### config.mk
export PLATFORM = asap7
export DESIGN_NAME = led_shift_gen
export DESIGN_NICKNAME = d
export VERILOG_FILES = /design/src/rtl/led_shift_pkg.sv /design/src/rtl/led_shift_gen_prescaler.sv /design/src/rtl/led_shift_gen.sv
export SDC_FILE = /design/constraint.sdc
export NUM_CORES = 1
export LEC_CHECK = 0
export BUFFER_PORTS_ARGS = -buffer_cell BUFx4_ASAP7_75t_R
export CAP_MARGIN = 20
export CORE_ASPECT_RATIO = 0.6
export CORE_MARGIN = 1
export CORE_UTILIZATION = 55
export CORNER = BC
export DETAILED_ROUTE_END_ITERATION = 12
export GPL_ROUTABILITY_DRIVEN = 0
export GPL_TIMING_DRIVEN = 0
export PLACE_DENSITY = 0.87
export SLEW_MARGIN = 30
export SYNTH_ARGS = -nofsm -noshare
export SYNTH_HDL_FRONTEND = slang
export SYNTH_HIERARCHICAL = 1
export SYNTH_MINIMUM_KEEP_SIZE = 0
export SYNTH_SLANG_ARGS = --single-unit
export TNS_END_PERCENT = 1
### constraint.sdc
# times in ps, capacitances in fF
create_clock -name clk -period 712 [get_ports clk]
set_input_delay 142.4 -clock clk [delete_from_list [all_inputs] [get_ports clk]]
set_output_delay 142.4 -clock clk [all_outputs]
set_load 0.5 [all_outputs]
### src/rtl/led_shift_pkg.sv
// Shared types for the LED pattern generator: pattern modes, shift direction
// and the per-mode seed function.
package led_shift_pkg;

    typedef enum logic [1:0] {
        MODE_ROTATE   = 2'd0,
        MODE_FILL     = 2'd1,
        MODE_PINGPONG = 2'd2,
        MODE_JOHNSON  = 2'd3
    } mode_e;

    typedef enum logic {
        DIR_LEFT  = 1'b0,
        DIR_RIGHT = 1'b1
    } dir_e;

    // Widest LED bank the seed function can describe; callers cast down to WIDTH.
    localparam int unsigned SEED_MAX = 256;

    function automatic logic [SEED_MAX-1:0] seed(input mode_e mode, input dir_e dir,
                                                 input int unsigned width);
        logic [SEED_MAX-1:0] one;
        one  = {{(SEED_MAX-1){1'b0}}, 1'b1};
        seed = '0;
        if (mode == MODE_ROTATE || mode == MODE_PINGPONG) begin
            seed = (dir == DIR_RIGHT) ? (one << (width - 1)) : one;
        end
    endfunction

endpackage

### src/rtl/led_shift_gen_prescaler.sv
// Step prescaler: counts 0..CLK_DIV-1 while enabled and strobes tick on the
// last count; clr restarts the count from zero.
module led_prescaler #(
    parameter int unsigned CLK_DIV = 50_000_000
) (
    input  logic clk,
    input  logic rst_n,
    input  logic en,
    input  logic clr,
    output logic tick
);

    localparam int unsigned    CW   = (CLK_DIV > 1) ? $clog2(CLK_DIV) : 1;
    localparam logic [CW-1:0]  LAST = CW'(CLK_DIV - 1);

    logic [CW-1:0] cnt_q, cnt_d;

    always_comb begin
        tick  = en && (cnt_q == LAST);
        cnt_d = cnt_q;
        if (clr) begin
            cnt_d = '0;
        end else if (tick) begin
            cnt_d = '0;
        end else if (en) begin
            cnt_d = cnt_q + 1'b1;
        end
    end

    always_ff @(posedge clk or negedge rst_n) begin
        if (!rst_n) begin
            cnt_q <= '0;
        end else begin
            cnt_q <= cnt_d;
        end
    end

endmodule

### src/rtl/led_shift_gen.sv
// Parametrised LED pattern generator (rotate / fill / ping-pong / Johnson).
// Optional PWM dimming with a `duty` input when LEDSHIFT_PWM_EN is defined.
module led_shift_gen
    import led_shift_pkg::*;
#(
    parameter int unsigned WIDTH   = 8,
    parameter int unsigned CLK_DIV = 50_000_000
) (
    input  logic             clk,
    input  logic             rst_n,
    input  logic             en,
    input  logic [1:0]       mode,
    input  logic             dir,
    input  logic             load,
`ifdef LEDSHIFT_PWM_EN
    input  logic [2:0]       duty,
`endif
    output logic [WIDTH-1:0] led,
    output logic             tick
);

    localparam logic [WIDTH-1:0] RESET_PAT = {{(WIDTH-1){1'b0}}, 1'b1};

    logic [WIDTH-1:0] pat_q, pat_d;
    mode_e            mode_q, mode_in;
    dir_e             pdir_q, pdir_d, dir_in;
    logic             reload;

    assign mode_in = mode_e'(mode);
    assign dir_in  = dir_e'(dir);
    // A mode switch reseeds exactly like an explicit load.
    assign reload  = load || (mode_in != mode_q);

    led_prescaler #(
        .CLK_DIV (CLK_DIV)
    ) u_prescaler (
        .clk   (clk),
        .rst_n (rst_n),
        .en    (en),
        .clr   (reload),
        .tick  (tick)
    );

    always_comb begin
        pat_d  = pat_q;
        pdir_d = pdir_q;
        if (reload) begin
            pat_d  = WIDTH'(seed(mode_in, dir_in, WIDTH));
            pdir_d = dir_in;
        end else if (tick) begin
            case (mode_q)
                MODE_ROTATE: begin
                    pat_d = (dir_in == DIR_RIGHT) ? {pat_q[0], pat_q[WIDTH-1:1]}
                                                  : {pat_q[WIDTH-2:0], pat_q[WIDTH-1]};
                end
                MODE_FILL: begin
                    if (&pat_q) begin
                        pat_d = '0;
                    end else begin
                        pat_d = (dir_in == DIR_RIGHT) ? {1'b1, pat_q[WIDTH-1:1]}
                                                      : {pat_q[WIDTH-2:0], 1'b1};
                    end
                end
                MODE_PINGPONG: begin
                    // Flip as the bit lands on an end so the next step heads back.
                    if (pdir_q == DIR_LEFT) begin
                        pat_d = {pat_q[WIDTH-2:0], 1'b0};
                        if (pat_q[WIDTH-2]) pdir_d = DIR_RIGHT;
                    end else begin
                        pat_d = {1'b0, pat_q[WIDTH-1:1]};
                        if (pat_q[1]) pdir_d = DIR_LEFT;
                    end
                end
                MODE_JOHNSON: begin
                    pat_d = (dir_in == DIR_RIGHT) ? {~pat_q[0], pat_q[WIDTH-1:1]}
                                                  : {pat_q[WIDTH-2:0], ~pat_q[WIDTH-1]};
                end
                default: pat_d = pat_q;
            endcase
        end
    end

    always_ff @(posedge clk or negedge rst_n) begin
        if (!rst_n) begin
            pat_q  <= RESET_PAT;
            mode_q <= MODE_ROTATE;
            pdir_q <= DIR_LEFT;
        end else begin
            pat_q  <= pat_d;
            mode_q <= mode_in;
            pdir_q <= pdir_d;
        end
    end

`ifdef LEDSHIFT_PWM_EN
    logic [2:0] pc_q;

    always_ff @(posedge clk or negedge rst_n) begin
        if (!rst_n) begin
            pc_q <= '0;
        end else begin
            pc_q <= pc_q + 3'd1;
        end
    end

    assign led = pat_q & {WIDTH{pc_q < duty}};
`else
    assign led = pat_q;
`endif

endmodule
==> flow_summary.yaml, run 1 <==
timing:
  finalHoldViolations: 0
  fin_crit_sh: 0.559
  max_slew_margin: 0.780
  drv_slew: 0
  min_period_ps: 398
  whs_ps: 48.5
  setup_viol: 0
  timing.setup.tns_ps: 0
  fmax_mhz: 2510
  tightest_slew_ps: 70.4
  rsz0062_at_grt: "false"
  final.setup_skew_ps: 3.95
detailed_routing:
  m2Wirelength_um: 234
  dr.pass1.iters: 4
  drtIter0Drc: 56
  top_layer: "M5"
  drc: 0
  wl_m4_um: 75
  via_per_inst: 7.11
  wl_m3_um: 266
  wl_per_cell_um: 1.83
  ant_nets: 0
  routed_wl_um: 592
  vias: 2297
global_route:
  grt_pass1_vias: 2075
  grt_max_degree: 38
  grt_first_pass_wirelength_um: 986
  grt_use_total: 0.0825
  grt-ovfl-total: 0
cts:
  cts_sinks: 37
  clkLatencyLatePin_ps: 38
  numCtsBuffers: 5
  post-cts-setup-buffers: 0
  cts_tree: "done"
  clockRootBuffer: "BUFx2"
  postCtsResizedCells: 0
  path_clk_slew_ps: 23
  postCtsHoldBufs: 0
  h-tree-depth: 2
  clock_path_buffers: 2
place:
  dp_cells: 315
  place_hpwl_um: 451
  io_buffer_count: 14
  placed_cell_area_um2: 36.2
setup_path:
  path_class: "in2out"
  max_stage_delay_ps: 40
  start_kind: "primary input"
  critPathRequiredTime_ps: 570
  r2r_cells: 8
  cpMaxStageDelayCell: "AND4x1"
  cp_max_fo: 7
  cp-end-kind: "primary output"
  reg2reg_from: "mode_q[1]"
  crit_top_cell: "BUFx4"
  path_cells: "BUFx4, AND5x1, AND4x1, BUFx4"
  ff2ff_setup_slack_ps: 424
  r2r_end: "u_prescaler/cnt_q[20]"
  worstPathArrival_ps: 256
outcome:
  status: "finished, final reports clean"
floorplanning:
  dieHeight_um: 7.91
  ioPinCount: 16
  coreArea_um2: 55.4
  dieWidth_um: 11.9
  fp.dieArea_um2: 93.7
  num_rows: 21
  start_util: 0.578
synthesis:
  synth_area_um2: 32.0
  synth_simple_gate_area_share: 0.337
  synth_top_flop_cell: "DFFASRHQNx1"
  synthTopCellsByArea: "DFFASRHQNx1 44%, XOR2x2 7.0%, NAND2x1 5.7%"
  synth-seq-area-share: 0.438
  synth.distinct_cells: 32
  synth_top_area_frac: 0.438
  yosys.area_share.xor_xnor: 0.0806
  yosys_warnings: 33
  synth_fa_ha_area_frac: 0
  syn-instance-count: 224
  synth_compound_area_frac: 0.0934
  synth.avg_cell_area_um2: 0.143
  async_reset_ff_frac: 1.00
  synth_comb_area_leader: "simple AND/OR/NAND/NOR gates"
  yosysTopAreaCell: "DFFASRHQNx1"
  synth-seq-cells: 37
finish:
  fin_area_um2: 37.1
  utilization: 0.670
  drive_gt1_frac: 0.281
  n_antenna_cell: 0
  area_growth_pct: 15.9
  mostFrequentLayoutCells: "37 x DFFASRHQNx1, 37 x TIEHIx1, 21 x INVx1, 21 x NAND2x1, 16 x OR3x1"
  nets: 287
  fin_cells: 323
worst_hold_path:
  hold_start: "u_prescaler/cnt_q[6]"
  min_path_type: "reg2reg"
  min_path_cells: 2
  hold_end: "u_prescaler/cnt_q[6]"
flow_run:
  drv_cap: 0
power_and_ir_drop:
  p_leak_nw: 18.2
  power_density_mw_per_mm2: 3220
  peakVddDrop_v: 0.00135
## registers in the layout (all words and copies together), names as in the netlist
name,count
mode_q,2
u_prescaler/cnt_q,26
pdir_q,1
led,8
## per-stage QoR
stage | total power [mW] | worst slack, ps
finish | 0.119 | 314
global route | 0.123 | 312
global placement | 0.0649 | 314
floorplan | 0.0605 | 363
detailed placement | 0.0652 | 314
CTS | 0.120 | 314
## cell families after synthesis
| family | Yosys count |
|---|---|
| flip-flops | 37 |
| buffers and inverters | 29 |
| AO/OA/AOI/OAI | 27 |
| other | 2 |
| XOR/XNOR | 16 |
| AND/OR/NAND/NOR | 113 |
## critical path: cells and delay by family
family | cells | cell delay [ps]
buf+inv | 2 | 43
simple gates | 2 | 69
## worst max-delay path by stage
stage,start,end,slack (ps),depth (start not counted)
finish,en,tick,314,4
global route,en,tick,312,4
CTS,en,tick,314,4
detailed placement,en,tick,314,4
global placement,en,tick,314,4
floorplan,mode[1],u_prescaler/cnt_q[20],363,8
## where the power goes
| group | total, mW | switching (mW) | internal [mW] |
|---|---|---|---|
| clock network | 0.0557 | 0.0255 | 0.0301 |
| logic | 0.0176 | 0.0109 | 0.00661 |
| registers | 0.0463 | 0.00113 | 0.0451 |
| total | 0.119 | 0.0376 | 0.0819 |
## area by class of cell
class	instances	area, um^2
tap	42	1.22
multi-input combinational	156	16.4
buffer	8	0.612
tie	37	1.62
fill	283	18.3
timing repair buffer	14	1.43
clock buffer	8	0.904
sequential	37	14.0
inverter	21	0.919
## layer usage
metal  global-route usage  up-vias
M2                  0.213     1255
M7                      0        -
M6                      0        0
M5                 0.0181        0
M3                  0.151      167
M1                      -      859
M4                 0.0230       16
## synth_stat cells (7+ instances only)
library cell,number
AO32x1,7
AND2x2,15
NOR2x1,8
OR5x1,10
OR3x1,16
OAI21x1,8
XOR2x2,14
OR4x1,10
DFFASRHQNx1,37
NAND2x1,21
INVx1,21
AND3x1,15
No activity file was read; power rests on OpenSTA's default activity.
==> inputs of run 2 (changes only) <==
--- a/config.mk
+++ b/config.mk
@@ -9,12 +9,12 @@
 export CAP_MARGIN = 20
 export CORE_ASPECT_RATIO = 0.6
 export CORE_MARGIN = 1
-export CORE_UTILIZATION = 55
+export CORE_UTILIZATION = 54
 export CORNER = BC
 export DETAILED_ROUTE_END_ITERATION = 12
 export GPL_ROUTABILITY_DRIVEN = 0
 export GPL_TIMING_DRIVEN = 0
-export PLACE_DENSITY = 0.87
+export PLACE_DENSITY = 0.89
 export SLEW_MARGIN = 30
 export SYNTH_ARGS = -nofsm -noshare
 export SYNTH_HDL_FRONTEND = slang
==> constraint.sdc (replaced) <==
# times in ps, capacitances in fF
create_clock -name clk -period 325 [get_ports clk]
set_input_delay 65 -clock clk [delete_from_list [all_inputs] [get_ports clk]]
set_output_delay 65 -clock clk [all_outputs]
set_load 0.5 [all_outputs]
==> run 2 against run 1 <==
Net effect:
- sequential share of layout area about the same
- combinational power up 120%
- clock power up 130%
- critical path depth up 4
- clock skew about the same
- first-iteration DRC count up 8.9%
- sequential power up 120%
- cell count unchanged
- hold slack worse by 21 ps
- via count up 3.5%
- die area up 1.4%
- routed wire length up 1.7%
==> flow_summary.yaml, run 2 (same netlist as run 1, synthesis figures left out) <==
setup_path:
  critPathRequiredTime_ps: 354
  start_kind: "flop"
  max_stage_delay_ps: 60
  cp-end-kind: "flop"
  crit_top_cell: "XOR2x2"
  path_class: "reg2reg"
  cpMaxStageDelayCell: "DFFASRHQNx1"
  worstPathArrival_ps: 318
  cp_max_fo: 8
  path_cells: "XOR2x2, AND3x4, INVx1, NOR2x1, OR4x2, OR5x1, XOR2x2, AND2x4"
cts:
  clockRootBuffer: "BUFx2"
  post-cts-setup-buffers: 0
  cts_tree: "done"
  path_clk_slew_ps: 26
  cts_sinks: 37
  postCtsHoldBufs: 0
  clock_path_buffers: 2
  postCtsResizedCells: 0
  numCtsBuffers: 5
  h-tree-depth: 2
  clkLatencyLatePin_ps: 40
worst_hold_path:
  min_path_type: "in2reg"
power_and_ir_drop:
  peakVddDrop_v: 0.00338
  finalPower_uw: 267
  power_density_mw_per_mm2: 7190
  p_leak_nw: 18.3
floorplanning:
  num_rows: 21
  dieHeight_um: 7.96
  ioPinCount: 16
  coreArea_um2: 56.0
  fp.dieArea_um2: 95.1
  start_util: 0.571
  dieWidth_um: 11.9
finish:
  regMostFlops: "u_prescaler/cnt_q"
  largest_register_ffs: 26
  mostFrequentLayoutCells: "37 x DFFASRHQNx1, 37 x TIEHIx1, 21 x INVx1, 21 x NAND2x1, 16 x OR3x1"
  drive_gt1_frac: 0.281
  n_fill_cell: 305
  area_growth_pct: 15.9
  nets: 287
  multi_input_area_um2: 16.4
  seq_area_um2: 14.0
  n_antenna_cell: 0
detailed_routing:
  dr.pass1.iters: 3
  wl_per_cell_um: 1.86
  vias: 2377
  ant_nets: 0
  routed_wl_um: 602
  drtIter0Drc: 61
  drc: 0
  via_per_inst: 7.36
outcome:
  status: "finished, final reports clean"
timing:
  timing.setup.tns_ps: 0
  fin_crit_sh: 0.890
  setup_viol: 0
  tightest_slew_ps: 70.9
  rsz0062_at_grt: "false"
  finalHoldViolations: 0
  drv_slew: 0
  max_slew_margin: 0.779
  fmax_mhz: 3460
  final.setup_skew_ps: 3.98
  min_period_ps: 289
global_route:
  grt_max_degree: 38
  grt-ovfl-total: 0
  grt_use_total: 0.0833
  grt_first_pass_wirelength_um: 992
  grt_pass1_vias: 2133
flow_run:
  drv_cap: 0
place:
  place_hpwl_um: 449
  io_buffer_count: 14
run 2: layout make-up:
| class | count | share of cell area |
|---|---|---|
| timing repair buffer | 14 | 0.0385 |
| inverter | 21 | 0.0247 |
| tap | 42 | 0.0330 |
| multi-input combinational | 156 | 0.441 |
| tie | 37 | 0.0436 |
| clock inverter | 1 | 0.00236 |
| clock buffer | 7 | 0.0224 |
| sequential | 37 | 0.378 |
| buffer | 8 | 0.0165 |
run 2: worst paths after layout:
check | from | end | cells after the start | slack [ps]
max in group asynchronous | rst_n | led[0] | 1 | 257
hold reg to reg | u_prescaler/cnt_q[4] | u_prescaler/cnt_q[4] | 2 | 50
min in group asynchronous | rst_n | u_prescaler/cnt_q[5] | 1 | 34
hold / removal | mode[1] | mode_q[1] | 1 | 27
setup / recovery | mode_q[1] | u_prescaler/cnt_q[20] | 8 | 36
setup reg to reg | mode_q[1] | u_prescaler/cnt_q[20] | 8 | 36
run 2: metal layers:
layer / routed length, um / part of all wire / up-vias / GRT usage
M7: 0 / 0 / - / 0
M6: 0 / 0 / 0 / 0
M5: 14 / 0.023 / 0 / 0.0198
M4: 75 / 0.12 / 18 / 0.0258
M3: 268 / 0.45 / 184 / 0.147
M2: 244 / 0.41 / 1315 / 0.218
M1: - / - / 860 / -
run 2: where the power goes:
group,internal [mW],switching [mW]
combinational,0.0145,0.0240
clock,0.0645,0.0627
sequential,0.0989,0.00250
total,0.178,0.0891
run 2: critical path, delay by kind of cell (launching register included):
| family | cells | cell delay, ps |
|---|---|---|
| AND/OR/NAND/NOR | 5 | 142 |
| flip-flops | 1 | 60 |
| XOR/XNOR | 2 | 55 |
| buffers and inverters | 1 | 19 |
run 2: stage by stage:
step                 util  hold WS, ps  std cells  cell area (um^2)  setup slack, ps
global route        0.663         25.0        323              37.1             27.9
detailed placement  0.646         48.2        315              36.2             20.4
floorplan               -         39.2        259              33.5             53.7
global placement    0.646         46.9        315              36.2             23.4
finish              0.663         27.1        323              37.1             35.8
CTS                 0.663         26.7        323              37.1             36.1
==> inputs of run 3 (changes only) <==
--- a/config.mk
+++ b/config.mk
@@ -5,16 +5,17 @@
 export SDC_FILE = /design/constraint.sdc
 export NUM_CORES = 1
 export LEC_CHECK = 0
+export ABC_AREA = 1
 export BUFFER_PORTS_ARGS = -buffer_cell BUFx4_ASAP7_75t_R
 export CAP_MARGIN = 20
 export CORE_ASPECT_RATIO = 0.6
 export CORE_MARGIN = 1
-export CORE_UTILIZATION = 54
+export CORE_UTILIZATION = 55
 export CORNER = BC
 export DETAILED_ROUTE_END_ITERATION = 12
 export GPL_ROUTABILITY_DRIVEN = 0
 export GPL_TIMING_DRIVEN = 0
-export PLACE_DENSITY = 0.89
+export PLACE_DENSITY = 0.9
 export SLEW_MARGIN = 30
 export SYNTH_ARGS = -nofsm -noshare
 export SYNTH_HDL_FRONTEND = slang
==> run 3 against run 2 <==
Net effect:
- sequential power about the same
- total power grew 2.2%
- critical path depth fell by 3
- critical endpoint is now tick
==> flow_summary.yaml, run 3 <==
floorplanning:
  num_rows: 25
  coreArea_um2: 77.3
  start_util: 0.567
  dieHeight_um: 8.91
  dieWidth_um: 13.5
  ioPinCount: 16
  fp.dieArea_um2: 120
cts:
  cts_tree: "done"
  clock_path_buffers: 2
  numCtsBuffers: 5
  postCtsResizedCells: 0
  clkLatencyLatePin_ps: 43
  path_clk_slew_ps: 18
  h-tree-depth: 2
  postCtsHoldBufs: 0
  post-cts-setup-buffers: 0
  cts_sinks: 37
  clockRootBuffer: "BUFx4"
power_and_ir_drop:
  p_leak_nw: 24.3
  peakVddDrop_v: 0.00224
  power_density_mw_per_mm2: 5570
detailed_routing:
  drc: 0
  vias: 3070
  drtIter0Drc: 45
  via_per_inst: 6.84
  routed_wl_um: 787
  wl_per_cell_um: 1.75
  ant_nets: 0
  dr.pass1.iters: 3
timing:
  fin_crit_sh: 0.874
  tightest_slew_ps: 79.0
  finalHoldViolations: 0
  final.setup_skew_ps: 2.50
  rsz0062_at_grt: "false"
  min_period_ps: 284
  fmax_mhz: 3520
  max_slew_margin: 0.753
  timing.setup.tns_ps: 0
  setup_viol: 0
  drv_slew: 0
finish:
  fin_cells: 449
  n_antenna_cell: 0
  area_growth_pct: 12.0
  mostFrequentLayoutCells: "47 x INVx1, 46 x NOR2x1, 46 x NAND2x1"
  mostFrequentLayoutCell: "INVx1"
  nets: 405
  fin_area_um2: 49.0
  regMostFlops: "u_prescaler/cnt_q"
  largest_register_ffs: 26
  drive_gt1_frac: 0.218
  n_fill_cell: 397
synthesis:
  yosys_warnings: 33
  synth-seq-area-share: 0.320
  yosysMostFrequentCell: "INVx1"
  synth_common_cells: "47 x INVx1, 46 x NAND2x1, 46 x NOR2x1, 37 x DFFASRHQNx1, 26 x OAI21x1"
  synthTopCellsByArea: "DFFASRHQNx1 32%, NAND2x1 9.2%, NOR2x1 9.2%"
  synth_top_flop_cell: "DFFASRHQNx1"
  synth_area_um2: 43.8
  async_reset_ff_frac: 1.00
  synth.distinct_cells: 31
  yosysTopAreaCell: "DFFASRHQNx1"
  synth.avg_cell_area_um2: 0.128
  synth-seq-cells: 37
  syn-instance-count: 342
  synth_top_area_frac: 0.320
place:
  placed_cell_area_um2: 48.2
  dp_cells: 441
  place_hpwl_um: 623
  io_buffer_count: 14
setup_path:
  worstPathArrival_ps: 219
  start_kind: "flop"
  critPathRequiredTime_ps: 260
  ff2ff_setup_slack_ps: 69
  cp_max_fo: 5
  path_class: "reg2out"
  r2r_cells: 9
  r2r_end: "u_prescaler/cnt_q[17]"
  reg2reg_from: "mode_q[0]"
  startpoint: "u_prescaler/cnt_q[15]"
  cp-end-kind: "primary output"
  crit_path_end: "tick"
global_route:
  grt_max_degree: 38
  grt_pass1_vias: 2711
  grt_first_pass_wirelength_um: 1290
  grt_use_total: 0.0856
  grt-ovfl-total: 0
outcome:
  status: "finished, final reports clean"
worst_hold_path:
  hold_start: "mode[1]"
  min_path_type: "in2reg"
flow_run:
  drv_cap: 0
==> run 3: area by class of cell <==
| class | count | area, um^2 | area share |
|---|---|---|---|
| clock buffer | 6 | 0.685 | 0.0140 |
| tap | 50 | 1.46 | 0.0297 |
| clock inverter | 2 | 0.160 | 0.00327 |
| timing repair buffer | 14 | 1.43 | 0.0291 |
| buffer | 7 | 0.729 | 0.0149 |
| sequential | 37 | 14.0 | 0.286 |
| inverter | 52 | 2.39 | 0.0488 |
| multi-input combinational | 244 | 26.6 | 0.541 |
| tie | 37 | 1.62 | 0.0330 |
==> run 3: worst max-delay path, stage by stage, from the launching register on <==
cell,delay (ps)
DFFASRHQNx1,53
NOR2x1,28
AND4x1,27
AND3x1,17
AND3x1,27
BUFx4,23
==> run 3: metrics by stage <==
step / utilization / hold WS, ps / total power, mW / worst slack [ps]
after detailed placement: 0.624 / 49.3 / 0.158 / 44.1
final: 0.635 / 26.2 / 0.273 / 40.9
after global placement: 0.624 / 49.1 / 0.157 / 44.9
after floorplan: - / 39.2 / 0.146 / 83.3
after CTS: 0.635 / 26.1 / 0.274 / 42.1
after global routing: 0.635 / 24.4 / 0.280 / 35.1
==> run 3: logic make-up after synthesis <==
logic type	synth area share
AND/OR/NAND/NOR	0.399
AO/OA/AOI/OAI	0.193
other	0.00200
XOR/XNOR	0.0147
flip-flops	0.320
buffers and inverters	0.0713
==> run 3: per-layer routing <==
metal	GRT usage	vias up	wire [um]
M3	0.141	215	335
M4	0.0276	21	109
M2	0.229	1671	323
M1	-	1163	-
M7	0	-	0
M6	0	0	0
M5	0.0221	0	19
==> run 3: power by group <==
| group | switching (mW) | internal (mW) |
|---|---|---|
| Combinational | 0.0351 | 0.0172 |
| Clock | 0.0636 | 0.0542 |
| Sequential | 0.00294 | 0.0999 |
==> run 3: worst min-delay path by stage <==
stage | end | depth (start not counted)
after CTS | mode_q[1] | 1
final | mode_q[1] | 1
after global placement | u_prescaler/cnt_q[4] | 1
after detailed placement | u_prescaler/cnt_q[4] | 1
after global routing | mode_q[1] | 1
after floorplan | led[0] | 0
